## config.mk

```make
export PLATFORM = ihp-sg13g2
export DESIGN_NAME = fetch_predict_unit
export DESIGN_NICKNAME = d
export VERILOG_FILES = /design/src/rtl/fetch_predict_unit.sv
export SDC_FILE = /design/constraint.sdc
export NUM_CORES = 1
export LEC_CHECK = 0
export BUFFER_PORTS_ARGS = -buffer_cell sg13g2_buf_2
export CAP_MARGIN = 40
export CORE_MARGIN = 20
export CORE_UTILIZATION = 45
export CTS_BUF_LIST = sg13g2_buf_8
export CTS_CLUSTER_SIZE = 7
export DETAILED_ROUTE_END_ITERATION = 7
export PLACE_DENSITY = 0.66
export SYNTH_ARGS = -nofsm -noshare
export SYNTH_HDL_FRONTEND = slang
export SYNTH_SLANG_ARGS = --single-unit
```

## constraint.sdc

```tcl
create_clock -name clk -period 1.87 [get_ports clk]
set_clock_uncertainty 0.2 [all_clocks]
set_input_delay 0 -clock clk [delete_from_list [all_inputs] [get_ports clk]]
set_output_delay 0 -clock clk [all_outputs]
set_load 0.01 [all_outputs]
```

## src/rtl/fetch_predict_unit.sv

```systemverilog
// ---------------------------------------------------------------------------
// fetch_predict_unit
//
// Instruction-fetch front end for a 5-stage RV32I pipeline. Owns the PC,
// addresses the (combinational) instruction ROM, holds the IF/ID pipeline
// register and predicts the next PC with a direct-mapped branch target
// buffer (BTB) whose entries carry a 2-bit saturating direction counter.
//
// Ports
//   clk                  rising-edge clock
//   rst                  synchronous, active-high reset (beats every input)
//   stall_i              hold PC and IF/ID this cycle
//   redirect_i           downstream resolved a mispredict/jump: flush + refetch
//   redirect_pc_i        correct next PC (low two bits ignored)
//   upd_valid_i          a resolved control-flow instruction updates the BTB
//   upd_pc_i             PC of that instruction
//   upd_taken_i          its actual outcome
//   upd_target_i         its actual taken target
//   imem_addr_o          ROM word address (pc[IMEM_AW+1:2], wraps naturally)
//   imem_rdata_i         ROM data for imem_addr_o, same cycle
//   pc_o                 current IF-stage PC
//   if_id_valid_o        IF/ID holds a real instruction
//   if_id_pc_o           PC of the IF/ID instruction
//   if_id_instr_o        IF/ID instruction word
//   if_id_pred_taken_o   prediction made for that instruction
//   if_id_pred_target_o  predicted target (meaningful when pred_taken = 1)
//
// Flow control: if_id_valid_o marks a real instruction in IF/ID. While
// stall_i is high (and no redirect) the consumer is not ready, so the PC and
// every IF/ID field hold their value; the same instruction is offered again
// on the next cycle. redirect_i always wins over stall_i and turns IF/ID into
// a bubble.
// ---------------------------------------------------------------------------
module fetch_predict_unit #(
    parameter int              XLEN        = 32,
    parameter int              IMEM_AW     = 6,
    parameter int              BTB_ENTRIES = 16,
    parameter int              TAG_W       = 8,
    parameter logic [XLEN-1:0] RESET_PC    = 32'h0000_0000
) (
    input  logic               clk,
    input  logic               rst,
    input  logic               stall_i,
    input  logic               redirect_i,
    input  logic [XLEN-1:0]    redirect_pc_i,
    input  logic               upd_valid_i,
    input  logic [XLEN-1:0]    upd_pc_i,
    input  logic               upd_taken_i,
    input  logic [XLEN-1:0]    upd_target_i,
    output logic [IMEM_AW-1:0] imem_addr_o,
    input  logic [31:0]        imem_rdata_i,
    output logic [XLEN-1:0]    pc_o,
    output logic               if_id_valid_o,
    output logic [XLEN-1:0]    if_id_pc_o,
    output logic [31:0]        if_id_instr_o,
    output logic               if_id_pred_taken_o,
    output logic [XLEN-1:0]    if_id_pred_target_o
);

    localparam int          IDX     = $clog2(BTB_ENTRIES);
    localparam int          TAG_LO  = IDX + 2;
    localparam int          TAG_HI  = IDX + 2 + TAG_W - 1;
    localparam logic [31:0] NOP     = 32'h0000_0013;
    localparam logic [1:0]  CTR_RST = 2'b01;
    localparam logic [1:0]  CTR_NEW = 2'b10;

    // ------------------------------------------------------------------
    // State
    // ------------------------------------------------------------------
    logic [XLEN-1:0]  pc_q;
    logic [XLEN-1:0]  pc_d;

    logic             btb_valid [BTB_ENTRIES];
    logic [TAG_W-1:0] btb_tag   [BTB_ENTRIES];
    logic [XLEN-1:0]  btb_tgt   [BTB_ENTRIES];
    logic [1:0]       btb_ctr   [BTB_ENTRIES];

    logic             if_id_valid_q;
    logic [XLEN-1:0]  if_id_pc_q;
    logic [31:0]      if_id_instr_q;
    logic             if_id_pred_taken_q;
    logic [XLEN-1:0]  if_id_pred_target_q;

    // ------------------------------------------------------------------
    // Lookup on the current PC (reads registered BTB contents, so a same-
    // cycle update to the same entry is only seen on the following cycle)
    // ------------------------------------------------------------------
    logic [IDX-1:0]   lk_idx;
    logic [TAG_W-1:0] lk_tag;
    logic             lk_hit;
    logic             pred_taken;
    logic [XLEN-1:0]  pred_target;

    assign lk_idx = pc_q[IDX+1:2];
    assign lk_tag = pc_q[TAG_HI:TAG_LO];

    always_comb begin
        lk_hit      = btb_valid[lk_idx] && (btb_tag[lk_idx] == lk_tag);
        pred_taken  = lk_hit && btb_ctr[lk_idx][1];
        pred_target = btb_tgt[lk_idx];
    end

    // ------------------------------------------------------------------
    // Next PC: redirect > stall > predicted taken > sequential
    // ------------------------------------------------------------------
    always_comb begin
        pc_d = pc_q + XLEN'(4);
        if (redirect_i) begin
            pc_d = {redirect_pc_i[XLEN-1:2], 2'b00};
        end else if (stall_i) begin
            pc_d = pc_q;
        end else if (pred_taken) begin
            pc_d = pred_target;
        end
    end

    always_ff @(posedge clk) begin
        if (rst) begin
            pc_q <= RESET_PC;
        end else begin
            pc_q <= pc_d;
        end
    end

    // ------------------------------------------------------------------
    // IF/ID register: flush beats stall, stall holds every field
    // ------------------------------------------------------------------
    always_ff @(posedge clk) begin
        if (rst) begin
            if_id_valid_q       <= 1'b0;
            if_id_pc_q          <= '0;
            if_id_instr_q       <= NOP;
            if_id_pred_taken_q  <= 1'b0;
            if_id_pred_target_q <= '0;
        end else if (redirect_i) begin
            // The PC field is left as is; it is meaningless in a bubble.
            if_id_valid_q       <= 1'b0;
            if_id_instr_q       <= NOP;
            if_id_pred_taken_q  <= 1'b0;
            if_id_pred_target_q <= '0;
        end else if (!stall_i) begin
            if_id_valid_q       <= 1'b1;
            if_id_pc_q          <= pc_q;
            if_id_instr_q       <= imem_rdata_i;
            if_id_pred_taken_q  <= pred_taken;
            if_id_pred_target_q <= pred_target;
        end
    end

    // ------------------------------------------------------------------
    // BTB update from the resolve stage. Applied independently of stall
    // and redirect; only reset overrides it.
    // ------------------------------------------------------------------
    logic [IDX-1:0]   up_idx;
    logic [TAG_W-1:0] up_tag;
    logic             up_hit;
    logic [1:0]       up_ctr_next;

    assign up_idx = upd_pc_i[IDX+1:2];
    assign up_tag = upd_pc_i[TAG_HI:TAG_LO];

    always_comb begin
        up_hit      = btb_valid[up_idx] && (btb_tag[up_idx] == up_tag);
        up_ctr_next = btb_ctr[up_idx];
        if (upd_taken_i) begin
            if (btb_ctr[up_idx] != 2'b11) begin
                up_ctr_next = btb_ctr[up_idx] + 2'b01;
            end
        end else begin
            if (btb_ctr[up_idx] != 2'b00) begin
                up_ctr_next = btb_ctr[up_idx] - 2'b01;
            end
        end
    end

    always_ff @(posedge clk) begin
        if (rst) begin
            for (int i = 0; i < BTB_ENTRIES; i++) begin
                btb_valid[i] <= 1'b0;
                btb_tag[i]   <= '0;
                btb_tgt[i]   <= '0;
                btb_ctr[i]   <= CTR_RST;
            end
        end else if (upd_valid_i) begin
            if (up_hit) begin
                btb_ctr[up_idx] <= up_ctr_next;
                if (upd_taken_i) begin
                    btb_tgt[up_idx] <= upd_target_i;
                end
            end else if (upd_taken_i) begin
                // Miss on a taken branch: allocate, replacing any alias.
                btb_valid[up_idx] <= 1'b1;
                btb_tag[up_idx]   <= up_tag;
                btb_tgt[up_idx]   <= upd_target_i;
                btb_ctr[up_idx]   <= CTR_NEW;
            end
        end
    end

    // ------------------------------------------------------------------
    // Outputs
    // ------------------------------------------------------------------
    assign imem_addr_o         = pc_q[IMEM_AW+1:2];
    assign pc_o                = pc_q;
    assign if_id_valid_o       = if_id_valid_q;
    assign if_id_pc_o          = if_id_pc_q;
    assign if_id_instr_o       = if_id_instr_q;
    assign if_id_pred_taken_o  = if_id_pred_taken_q;
    assign if_id_pred_target_o = if_id_pred_target_q;

    // Address bits that never take part in indexing or tagging.
    logic unused_bits;
    generate
        if (TAG_HI < XLEN - 1) begin : g_unused_hi
            assign unused_bits = ^{redirect_pc_i[1:0], upd_pc_i[1:0],
                                   upd_pc_i[XLEN-1:TAG_HI+1]};
        end else begin : g_unused_lo
            assign unused_bits = ^{redirect_pc_i[1:0], upd_pc_i[1:0]};
        end
    endgenerate

endmodule

```

==> results of run 1 <==
-- metal layers --
metal,vias up,routed length [um]
Metal3,933,83700
Metal2,16600,95600
Metal5,-,57
Metal4,4,6910
Metal1,18700,-
-- cell usage after synthesis (4+ instances only) --
cell type / n / area, sq um
buf_16: 4 / 181
buf_8: 37 / 873
xnor2_1: 24 / 348
nor2b_1: 162 / 1470
nand2b_1: 16 / 145
o21ai_1: 549 / 4980
or2_1: 21 / 191
mux4_1: 236 / 8990
or3_1: 10 / 127
mux2_1: 224 / 4060
nor4_1: 8 / 87.1
a22oi_1: 6 / 65.1
buf_4: 31 / 450
and3_1: 6 / 76.2
nand2_1: 1250 / 9070
inv_1: 20 / 109
dfrbpq_1: 822 / 40300
and4_1: 6 / 87.1
nor2_1: 100 / 726
a21o_1: 28 / 356
a221oi_1: 25 / 363
buf_2: 150 / 1360
and2_1: 42 / 381
nor3_1: 20 / 181
nand3b_1: 10 / 127
a21oi_1: 133 / 1210
xor2_1: 5 / 72.6
buf_1: 265 / 1920
nand4_1: 20 / 218
nand3_1: 28 / 254
-- final cells by class --
class	instances	area (sq um)	area share
sequential	822	40300	0.391
tie	822	5970	0.0579
timing repair buffer	1513	18600	0.180
clock inverter	1	10.9	0.000106
multi-input combinational	2935	33900	0.329
clock buffer	177	4170	0.0405
inverter	20	109	0.00106
-- repair_timing --
item | CTS | global route
hold endpoints to repair | 805 | 14
hold buffers | 258 | 2
pin swaps | 29 | 31
gates resized for setup | 98 | 70
setup buffers | 25 | 24
endpoints found under the setup margin | 241 | 314
-- worst max-delay path by stage --
stage                           start             to  cells past startpoint
after global routing             flop       pc_o[25]                     14
final                            flop           flop                     14
after detailed placement  upd_pc_i[2]  btb_ctr[2][0]                     13
after floorplan                  flop       pc_o[13]                     13
after global placement    upd_pc_i[2]  btb_ctr[2][1]                     14
after CTS                        flop           flop                     13
-- flip-flops by register name, indices dropped and copies added, names as in the netlist, named ones only --
signal,flops
btb_ctr,32
btb_tag,128
if_id_pc_o,32
if_id_instr_o,32
if_id_valid_o,1
if_id_pred_target_o,32
pc_o,32
btb_tgt,512
if_id_pred_taken_o,1
btb_valid,16
-- power groups by stage --
stage | registers, mW | logic (mW) | clock network [mW]
after floorplan | 24.3 | 2.04 | 0
after global placement | 24.3 | 2.82 | 0
after detailed placement | 24.3 | 2.84 | 0
after CTS | 24.1 | 3.22 | 11.9
after global routing | 24.1 | 3.56 | 12.7
final | 24.1 | 3.35 | 11.9
-- per-stage QoR --
stage / cell area (sq um) / setup TNS (ns) / setup slack, ns / total power [mW]
global placement: 93400 / -113.13 / -0.596 / 27.1
floorplan: 84900 / -0.721 / -0.0416 / 26.3
global route: 103000 / -66.13 / -0.565 / 40.3
finish: 103000 / -42.94 / -0.484 / 39.4
detailed placement: 93400 / -121.22 / -0.566 / 27.1
CTS: 102000 / -58.10 / -0.463 / 39.2
-- kinds of logic after synthesis --
| kind of cell | synth area share |
|---|---|
| DFF | 0.511 |
| other | 0.0000920 |
| and+or+nand+nor | 0.168 |
| xor gates and xnor gates | 0.00534 |
| buffers and inverters | 0.0621 |
| AOI/OAI and AO/OA | 0.0884 |
| muxes | 0.166 |
-- worst reg2reg max path: stages, from the launching register on --
cell and delay (ns):
dfrbpq_2 0.21, buf_8 0.09, buf_16 0.07, mux4_1 0.23, xor2_1 0.11, o21ai_1 0.12
buf_1 0.10, nand4_1 0.15, nor4_2 0.24, nand3_1 0.13, buf_4 0.12, buf_8 0.08
buf_1 0.07, mux2_1 0.14, a221oi_1 0.15
==> out/summary.md, run 1 <==
The average cell area after synthesis was 18.5 sq um; the design internal power was 32.8 mW. The global-route wire length before repair was 276000 um. Walking the worst path, the cells encountered are buf_8 -> buf_16 -> mux4_1 -> xor2_1 -> o21ai_1 -> buf_1 -> nand4_1 -> nor4_2 -> nand3_1 -> buf_4 -> buf_8 -> buf_1 -> mux2_1 -> a221oi_1. The register-to-register path setup slack is -0.48 ns.

For the sequential group share of total power, the log shows 0.612. The relative slew slack was 0.858; the insertion delay to the later sink of the worst-skew pair was 0.45 ns. The origin of the worst min-delay path is rst.

Metal2 is the most crowded layer. The flow inserted 0 tap cells. The share of power burned in the clock network is 0.303, and the area of the core is 174000 sq um.

After global routing the overflow that remains totals 0. The post-route non-filler standard cell count was 6290. The cell family with the largest share of critical-path delay is buffers and inverters. During placement, the flow inserted port buffers numbering 247. Among all stages on the critical path, the largest delay is contributed by nor4_2. The clock buffer count from CTS is 167. The die area is 210000 sq um.

The analysis attributes to cell leakage a power of 5170 nW. After detailed placement, the design holds a cell count of 5813. The largest voltage drop on the vdd net was 27.1 mV; the number of global-route vias before repair was 37100. The checks that failed: fanout limit, setup timing. The number of hold violations in the final report was 0.

Setup repair after global routing could not meet its margin everywhere. The H-tree was split into 5 levels. At the end of routability-driven placement, the weighted congestion stood at 0.503. Static timing analysis puts the maximum clock frequency at 0.425 GHz. For the iteration-0 DRC count of the detailed router, the log shows 2219.

The first detailed-routing pass ran for 5 iterations. The max-slew violation count was 0. After detailed routing, the number of remaining DRC violations is 0. The net switching share of the total power works out to 0.167. The number of placed I/O pins is 270. Share of the clock period used by the worst path after layout: 1.26. The worst setup path is captured at a flop. The run gives 0.454 as the initial cell density of the core.

The library cell used most frequently in the layout, excluding fill and tap cells, is nand2_1. In this run the worst hold path is classified as primary input to flop. The floorplan die height was 459 um; the width of the die was 459 um. Post-layout net count: 6415. The final core utilization is 0.593, and the gate count of the mapped netlist is 4265. The repair_antennas step left the layout with diodes totalling 0. The tree built by TritonCTS fans out to 822 sinks. The root cell of the clock tree is buf_8. The run gives -0.484 ns as the worst setup slack after layout. The run gives 0.271 as the Metal2 track utilization from global routing. Entering global routing, the biggest net connects 17 pins. The floorplan has 110 rows.

The overall track demand over capacity in global routing was 0.112; the combinational share of power was 0.085. After synthesis, the netlist uses 33 different library cells. The tools report the endpoint of the worst hold path as btb_ctr[15][1]. STA puts the critical path data required time at 1.95 ns. Leading register cell type out of synthesis: dfrbpq_1.

The smallest clock period supported by the final layout is computed as 2.35 ns. The fraction of Metal3 tracks used by global routing is 0.182. STA classifies the critical path startpoint as a flop. The flow ran to the end, but the final reports show violations. STA puts the critical path data arrival time at 2.44 ns.

Remaining number of nets flagged by the antenna check after routing: 0. The clock transition at the registers of the reported paths is 0.03 ns, and the Yosys warning count is 1. The logs give 6.59 mW for the reported net switching power and 213 for the final count of negative-setup-slack endpoints. The final hold slack is 0.0428 ns, and the number of synthesized register bits is 822.

The layout cell share with drive strength beyond 1 is 0.138, and the HPWL after detailed placement is 140000 um. The tools report the share of the yosys chip area belonging to registers as 0.511. In this run the power density over the cells is 382 nW/um^2.

The library cells used most frequently in the layout, excluding fill and tap cells, are 1250 x nand2_1, 822 x tiehi, 816 x dfrbpq_1. TritonCTS built the clock tree. The max capacitance violation total was 0; the initial antenna violation count was 2.

At the pin with the least slew margin, the transition time is 0.356 ns. The post-synthesis instance area was 78900 sq um. The number of cells on the worst reg-to-reg path was 14.

In the routed layout, each cell is associated on average with a via count of 5.76. In this run the worst path has a maximum fanout of 4. The logs give 186000 um for the aggregate routed wire length and 1 for the max-fanout violation count.

From synthesis to final layout, the design area changed by 30.7%. By startpoint and endpoint, the worst setup path is classified as flop to flop. The via count of the routed design came out at 36200. The number of stages on the worst hold path was 7; the Metal4 layer usage reported by global route was 0.00289. For the maximum clock insertion buffer count, the log shows 4. The largest single stage delay on the critical path is 0.24 ns.

The critical path buffer and inverter count was 6; the fill cell total of the finished layout was 8705. The detailed-route wire length per cell was 29.6 um.
Note: power is estimated with default switching activity, not from simulation.
==> run 2, diff against run 1 <==
--- a/config.mk
+++ b/config.mk
@@ -5,6 +5,7 @@
 export SDC_FILE = /design/constraint.sdc
 export NUM_CORES = 1
 export LEC_CHECK = 0
+export ABC_AREA = 1
 export BUFFER_PORTS_ARGS = -buffer_cell sg13g2_buf_2
 export CAP_MARGIN = 40
 export CORE_MARGIN = 20
@@ -12,7 +13,7 @@
 export CTS_BUF_LIST = sg13g2_buf_8
 export CTS_CLUSTER_SIZE = 7
 export DETAILED_ROUTE_END_ITERATION = 7
-export PLACE_DENSITY = 0.66
+export PLACE_DENSITY = 0.67
 export SYNTH_ARGS = -nofsm -noshare
 export SYNTH_HDL_FRONTEND = slang
 export SYNTH_SLANG_ARGS = --single-unit
==> run 2 against run 1 <==
The run still ends with fanout limit, setup timing unresolved. Sequential share of layout area rose by 1.3 points. Cell count is 10% higher. First-iteration DRC count is 14% higher. Critical path depth increased by 3. Synthesized cell count grew 13%. Synthesized area shrank 6.5%. Maximum frequency is 1.2% lower. Critical path type unchanged. Highest routed layer unchanged.
==> out/summary.md, run 2 <==
Summed over all layers, the routed wires come to 205000 um. The mux cell area share after synthesis was 0; the max capacitance violation total was 0. Clock-pin slew was measured on the worst setup and hold paths at 0.03 ns.

Ranked by total cell area, the synthesized netlist is headed by dfrbpq_1 55%, o21ai_1 12%, nand2_1 8.5%, a21oi_1 5.2%, nand3_1 4.8%. The routed design uses 10400 um of Metal4 wire. Each instance of the synthesized netlist takes up on average 15.2 sq um.

The number of stages on the worst hold path was 4; the number of placed I/O pins was 270. The path type of the worst min-delay path was primary input to flop. The worst setup path is captured at a flop.

Compared with the post-synthesis result, the final layout area differs by 35.3%. The TritonCTS sink count is 822. In this run the top signal layer used is Metal5. In this run the critical register-to-register path is launched from pc_o[2]. The layout cell share with drive strength beyond 1 works out to 0.171. In this run the clock root is driven by a buf_8.

The routed length on Metal2 is 103000 um. Detailed placement ended at an HPWL of 152000 um. STA classifies the critical path startpoint as a flop. The DRC violations left came out at 0. Share of the clock period used by the worst path after layout: 1.27.

Setup repair after global routing could not meet its margin everywhere. For the number of distinct standard cells referenced by the synthesized netlist, the log shows 34. Residual overflow from global routing: 0. The checks that failed: fanout limit, setup timing. Leaving out fill and tap cells, the most frequent cell in the layout is o21ai_1. The tools report the static leakage as 4540 nW. The critical register-to-register path endpoint is pc_o[28].

For the number of global-route vias before repair, the log shows 40000. Endpoint of the worst hold path: btb_tgt[3][10]. btb_tgt holds more flip-flops than any other register. The run gives 0 as the initial antenna violation count. Yosys warning count: 1. The flow ran to the end, but the final reports show violations. The run gives 2534 as the iteration-0 DRC count of the detailed router. The die covers 198000 sq um. Setup violations remaining at the end of the flow were counted as 208. In this run the tool buffered the top-level ports with 247 buffer cells.

Fraction of the mapped netlist area in compound gates: 0.198. Origin of the worst min-delay path: upd_target_i[10]. The largest registers in the layout are btb_tgt: 512 flops, btb_tag: 128 flops. The largest family of logic cells by synthesized area was compound AO/OA/AOI/OAI gates.

The maximum fanout encountered on the critical timing path is 3, and the gate count of the mapped netlist is 4836. For this run, the slowest stage of the critical path takes 0.19 ns. The cell family contributing the most delay on the critical path is simple AND/OR/NAND/NOR gates.

In the synthesized netlist the dominant register cell turns out to be dfrbpq_1. The shortest period the worst path allows is 2.38 ns. The number of cells on the worst reg-to-reg path came out at 17. The biggest area contributor in the post-synthesis netlist is dfrbpq_1. The post-synthesis share of cell area spent on xor and xnor gates was 0.00374. The run gives 0.130 as the overall track demand over capacity in global routing.

The total length of routed Metal3 wires was 91400 um; the slew at the pin closest to its max-slew limit was 0.606 ns. Using the TritonRoute via totals, the vias-per-cell ratio works out to 5.85. Row generation in the floorplan step produced 106 rows. The area of the core came out at 162000 sq um. After filler insertion, the fill cell instance count of the layout stands at 8370. The tools report the remaining number of nets flagged by the antenna check after routing as 0. The number of hold violations in the final report came out at 0. The post-synthesis share of cell area spent on and, or, nand and nor gates was 0.172.

By startpoint and endpoint, the worst setup path is classified as flop to flop. The die is 445 um tall. Most frequently used cell type in the post-synthesis netlist: o21ai_1.

The H-tree depth came out at 5. Based on the critical path, the design can be clocked at up to 0.420 GHz. The area share of the largest cell type after synthesis came out at 0.546.

The number of antenna repair diodes came out at 0. The critical path contains buffers and inverters numbering 4 combined. The first TritonRoute pass finished after 5 iterations. Entering global routing, the biggest net connects 17 pins. The mapped netlist covers 73700 sq um.

Relative slew slack: 0.758. The number of well taps was 0. The congestion estimate from routability-driven global placement came to 0.495.

The run gives 0.455 as the initial cell density of the core. On the critical path, the stage with the largest delay is an instance of o21ai_1. Largest voltage drop on the vdd net: 12.9 mV. The register-to-register path setup slack was -0.51 ns. Final hold analysis gives a worst-case slack of 0.0536 ns. Across all layers, the routed design uses 40500 vias. The number of flip-flops in the largest register is 512. For the share of the yosys chip area belonging to registers, the log shows 0.546. Traced cell by cell, the critical path runs through nand3_1 -> buf_2 -> nor3_2 -> nand4_1 -> nor3_2 -> nand4_1 -> buf_4 -> nor3_2 -> buf_2 -> nand3_1 -> inv_2 -> nand4_1 -> o21ai_1 -> nand2_1 -> nand2_1 -> nand2_1 -> a21oi_1.

The insertion delay to the later sink of the worst-skew pair came out at 0.45 ns. For the arrival time of the worst setup path, the log shows 2.51 ns. Max-fanout violation count: 1. The worst setup slack after layout came out at -0.513 ns. In the final timing run, aggregate negative setup slack is -29.82 ns.

Dividing the detail-routed wire length by the instance count gives 29.6 um. The post-layout net count is 7039, and the number of synthesized register bits is 822. Total power divided by cell area: 399 nW/um^2. The first global-routing pass estimated 300000 um of wire. TritonCTS built the clock tree. Measured along the x axis, the die boundary spans 445 um.

By count the netlist is led by 999 x o21ai_1, 861 x nand2_1, 822 x dfrbpq_1. STA puts the critical path data required time at 1.99 ns. For the clock buffer count from CTS, the log shows 167.

The logs give 0 for the max-slew violation count and 4 for the maximum clock insertion buffer count. The library cells used most frequently in the layout, excluding fill and tap cells, are 999 x o21ai_1, 822 x tiehi, 813 x dfrbpq_1.
-- run 2: changes by cell type in the layout (fill, tap and decap cells not counted), sizes merged, moves of 224 or more --
cell / change
mux2: -224
a21oi: +289
inv: +377
mux4: -236
o21ai: +450
nand2: -386
nand3: +365
-- run 2: power breakdown --
group          total, mW  internal (mW)  switching (mW)
Clock               12.0           6.98            5.01
Sequential          24.1           24.0           0.109
Combinational       3.65           1.51            2.15
-- run 2: per-layer routing --
metal	GRT usage	vias to the layer above
Metal1	-	20200
Metal4	0.00517	13
Metal3	0.212	1403
Metal2	0.311	18900
Metal5	0.00105	-
-- run 2: metrics by stage --
| step | area, sq um | setup WS, ns | util | instances | total power, mW |
|---|---|---|---|---|---|
| 2_1_floorplan | 80100 | -0.382 | - | 5657 | 25.9 |
| 6_report | 99800 | -0.513 | 0.616 | 6921 | 39.8 |
| 3_3_place_gp | 88200 | -0.434 | 0.545 | 6438 | 27.3 |
| 5_1_grt | 99800 | -0.624 | 0.616 | 6921 | 40.7 |
| 3_5_place_dp | 88200 | -0.477 | 0.545 | 6438 | 27.3 |
| 4_1_cts | 98200 | -0.352 | 0.606 | 6901 | 39.4 |
-- run 2: cell families (layout without fill, tap and decap cells) --
family | count (synthesis) | in the layout
other cells | 1 | 822
buf+inv | 848 | 2112
flops | 822 | 822
simple gates | 1574 | 1574
compound gates | 1572 | 1572
xor+xnor | 19 | 19
-- run 2: area by class of cell --
cell class / count / area [sq um] / share of cell area
sequential: 822 / 40300 / 0.404
multi-input combinational: 3165 / 28600 / 0.287
timing repair buffer: 1537 / 18400 / 0.185
tie: 822 / 5970 / 0.0598
clock buffer: 177 / 4170 / 0.0419
inverter: 390 / 2240 / 0.0225
clock inverter: 8 / 47.2 / 0.000473
-- run 2: worst max-delay path by stage --
stage,from,endpoint,slack [ns],cells after the start
6_report,pc_o[2],pc_o[28],-0.51,17
5_1_grt,pc_o[3],pc_o[28],-0.62,17
4_1_cts,flop,pc_o[6],-0.35,16
3_5_place_dp,flop,pc_o[1],-0.48,16
3_3_place_gp,flop,pc_o[1],-0.43,15
2_1_floorplan,pc_o[3],pc_o[29],-0.38,17
-- run 2: worst reg2reg max path: stages (launching register included) --
cell and delay (ns):
dfrbpq_2 0.18, nand3_1 0.11, buf_2 0.11, nor3_2 0.10
nand4_1 0.17, nor3_2 0.13, nand4_1 0.12, buf_4 0.11
nor3_2 0.12, buf_2 0.13, nand3_1 0.13, inv_2 0.06
nand4_1 0.18, o21ai_1 0.19, nand2_1 0.08, nand2_1 0.04
nand2_1 0.05, a21oi_1 0.06
-- run 2: timing repair --
| item | CTS | global route |
|---|---|---|
| pin swaps | 45 | 79 |
| hold endpoints to repair | 767 | 48 |
| resized for setup | 366 | 229 |
| hold buffers | 239 | 5 |
| setup endpoints to repair | 235 | 248 |
| setup buffers | 42 | 29 |
==> run 3, diff against run 2 <==
==> constraint.sdc (replaced) <==
create_clock -name clk -period 1.87 [get_ports clk]
set_clock_uncertainty 0.2 [all_clocks]
set_input_delay 0 -clock clk [delete_from_list [all_inputs] [get_ports clk]]
set_output_delay 0 -clock clk [all_outputs]
set_load 0.1 [all_outputs]
==> run 3 against run 2 <==
Sequential power about the same. Global-route usage up 0.27 points. Sequential cell count unchanged. The flow still finishes with violations (fanout limit, setup timing). Die area is the same. Count of clock-buffer cells in the layout stayed put. Non-clock buffer count decreased by 1. Largest cell class unchanged.
==> out/summary.md, run 3 (synthesis results as in run 2) <==
Max-fanout violation count: 1. Critical path buffer and inverter count: 3. In the layout the commonest cells are 999 x o21ai_1, 822 x tiehi, 810 x dfrbpq_1. The worst-case IR drop observed on VDD is 10.4 mV. The register with the most flip-flops in the layout has 512 of them.

0 antenna diodes ended up in the layout. Entering global routing, the biggest net connects 17 pins. The region available for standard cell placement spans 162000 sq um. The data required time at the worst endpoint is 1.99 ns, and the iteration-0 DRC count of the detailed router is 3013. In this design, the critical path's most frequently occurring cell is nor3_2. The tools report the register-to-register path setup slack as -0.46 ns. The sequential group share of total power came out at 0.600. The number of clock buffers added by TritonCTS is 167. The share of the clock period used by the worst path after layout works out to 1.24. Dividing the detail-routed via count by the number of cells gives 5.93.

In this run the deepest clock path goes through 4 buffers. The worst setup path is captured at a flop. The critical path in this run is classified as flop to flop. The total overflow left after global routing is 0.

During I/O placement, the number of pins put on the boundary was 270. The logs give 1 for the initial antenna violation count and 2.45 ns for the arrival time of the worst setup path. The Metal4 wirelength from detailed routing is 12200 um. The number of global-route vias before repair was 40100; the floorplan die height was 445 um.

The logs give 0.497 for the global placement routability congestion and 0.101 for the combinational share of power. The tools report the initial cell density of the core as 0.455. Wires add up to 210000 um. The insertion delay to the later sink of the worst-skew pair came out at 0.47 ns. The library cell used most frequently in the layout, excluding fill and tap cells, is o21ai_1. In the final layout, flip-flops and latches occupy 40300 sq um. The first global-routing pass estimated 305000 um of wire.

The slew at the pin closest to its max-slew limit was 0.344 ns. For this run, the detailed router's first-pass iteration total came to 5. The share of power burned in the clock network was 0.298. The final reports fail on fanout limit, setup timing. Counting I/O delays and the setup requirement, the final critical path takes 2.33 ns. The count of input and output buffers is 247, and the width of the die is 445 um. More flip-flops sit in one register than any other, and that register is btb_tgt. Setup violations remaining at the end of the flow were counted as 223. The max-slew violation count was 0. Total power divided by cell area: 405 nW/um^2. TritonCTS sink count: 822. The run gives 0 as the number of hold violations in the final report.

Clock transition at the registers of the reported paths: 0.03 ns. In the final layout, the registers with the most flip-flops are btb_tgt: 512 flops, btb_tag: 128 flops. Traced cell by cell, the critical path runs through nand3_1 -> nor3_2 -> nand4_1 -> nor3_2 -> nand4_1 -> buf_2 -> nor3_2 -> buf_2 -> nand4_1 -> nor3_2 -> buf_2 -> xnor2_1 -> o21ai_1 -> a21oi_1. Wire segments on Metal3 add up to 93900 um in the final route. For the worst setup slack after layout, the log shows -0.457 ns. The tools report the reported net switching power as 7.75 mW. The tool flagged a number of max-cap violations equal to 0. The net count of the finished layout is 7038. Summing over every cut layer, the via total after detailed routing is 41000. Cell family with the largest share of critical-path delay: simple AND/OR/NAND/NOR gates. The tools report the routed length on Metal2 as 103000 um.

Layout cell share with drive strength beyond 1: 0.168. The tightest min-delay check is of the primary input to flop type. In this run the number of H-tree levels came out at 5. For the floorplan row count, the log shows 106. Based on the critical path, the design can be clocked at up to 0.430 GHz. Dividing the detail-routed wire length by the instance count gives 30.3 um.

In the final layout, the multi-input gates occupy 28500 sq um. Setup repair after global routing could not meet its margin everywhere. Along the worst path, the maximum fanout reaches 3.

The fill cell total of the finished layout came out at 8356. The run finished, with violations left. Cell internal power was estimated by the tool at 32.5 mW. For the die area, the log shows 198000 sq um.

Net switching share of the total power: 0.193. Clock tree synthesis selected as its root buffer the cell buf_8. Among all stages on the critical path, the largest delay is contributed by dfrbpq_2.

The largest single stage delay on the critical path is 0.19 ns. For the relative slew slack, the log shows 0.863. The final core utilization came out at 0.614. During tapcell insertion the tool placed 0 well taps. The DRC violations left is 0, and the HPWL after detailed placement is 153000 um. Compared with the post-synthesis result, the final layout area differs by 34.8%. The overall track demand over capacity in global routing is 0.133, and the static leakage is 4560 nW.

The tools report the remaining number of nets flagged by the antenna check after routing as 0. STA classifies the critical path startpoint as a flop. TritonCTS built the clock tree. The final hold slack is 0.0653 ns.
[run 3: cell count changes in the layout (fill, tap and decap cells not counted), sizes merged]
cell	previous run	this run
dlygate4sd3	243	272
dlygate4sd2	0	2
buf	1471	1439
inv	398	395
[run 3: metrics by stage]
step	instances	setup WS, ns	power (mW)	setup TNS (ns)	instance area (sq um)
2_1_floorplan	5657	-0.565	26.3	-5.50	80100
6_report	6917	-0.457	40.2	-41.53	99400
4_1_cts	6891	-0.369	40.0	-27.66	98400
3_5_place_dp	6400	-0.498	27.8	-96.72	87900
3_3_place_gp	6400	-0.441	27.8	-90.87	87900
5_1_grt	6917	-0.556	41.2	-66.84	99400
[run 3: worst paths after layout]
check,endpoint,cells past startpoint,from
setup / recovery,pc_o[27],14,pc_o[3]
hold reg to reg,btb_tgt[4][17],2,btb_tgt[4][17]
setup reg to reg,pc_o[27],14,pc_o[3]
hold / removal,btb_tgt[15][15],4,upd_target_i[15]
[run 3: metal layers]
layer / share of wire / GRT usage / vias to the layer above
Metal5: 0.0012 / 0 / -
Metal4: 0.058 / 0.00363 / 29
Metal3: 0.45 / 0.216 / 1639
Metal2: 0.49 / 0.321 / 19200
Metal1: - / - / 20100
[run 3: worst register-to-register path: cells and delay by family, from the launching register on]
kind	cells	stage delay, ns
simple gates	8	1.12
buf+inv	3	0.37
compound gates	2	0.24
flops	1	0.19
xor+xnor	1	0.09
[run 3: what timing repair did]
| item | 4_1_cts | 5_1_grt |
|---|---|---|
| hold endpoints to repair | 782 | 42 |
| setup buffers | 54 | 26 |
| gates resized for setup | 370 | 137 |
| pin swaps | 49 | 34 |
| hold buffers | 264 | 10 |
| setup endpoints to repair | 239 | 467 |
| gates cloned | 0 | 0 |
[run 3: power groups by stage]
stage / sequential [mW] / combinational [mW] / clock [mW]
2_1_floorplan: 24.8 / 1.53 / 0
3_3_place_gp: 24.4 / 3.39 / 0
3_5_place_dp: 24.4 / 3.41 / 0
4_1_cts: 24.1 / 3.89 / 11.9
5_1_grt: 24.2 / 4.37 / 12.7
6_report: 24.2 / 4.08 / 12.0
[run 3: final cells by class]
type / instances / share of cell area
flip-flops and latches: 822 / 0.405
multi-input cells: 3165 / 0.287
repair buffers: 1536 / 0.183
tie cells: 822 / 0.0600
clock buffers: 177 / 0.0420
inverters: 390 / 0.0224
clock inverters: 5 / 0.000310
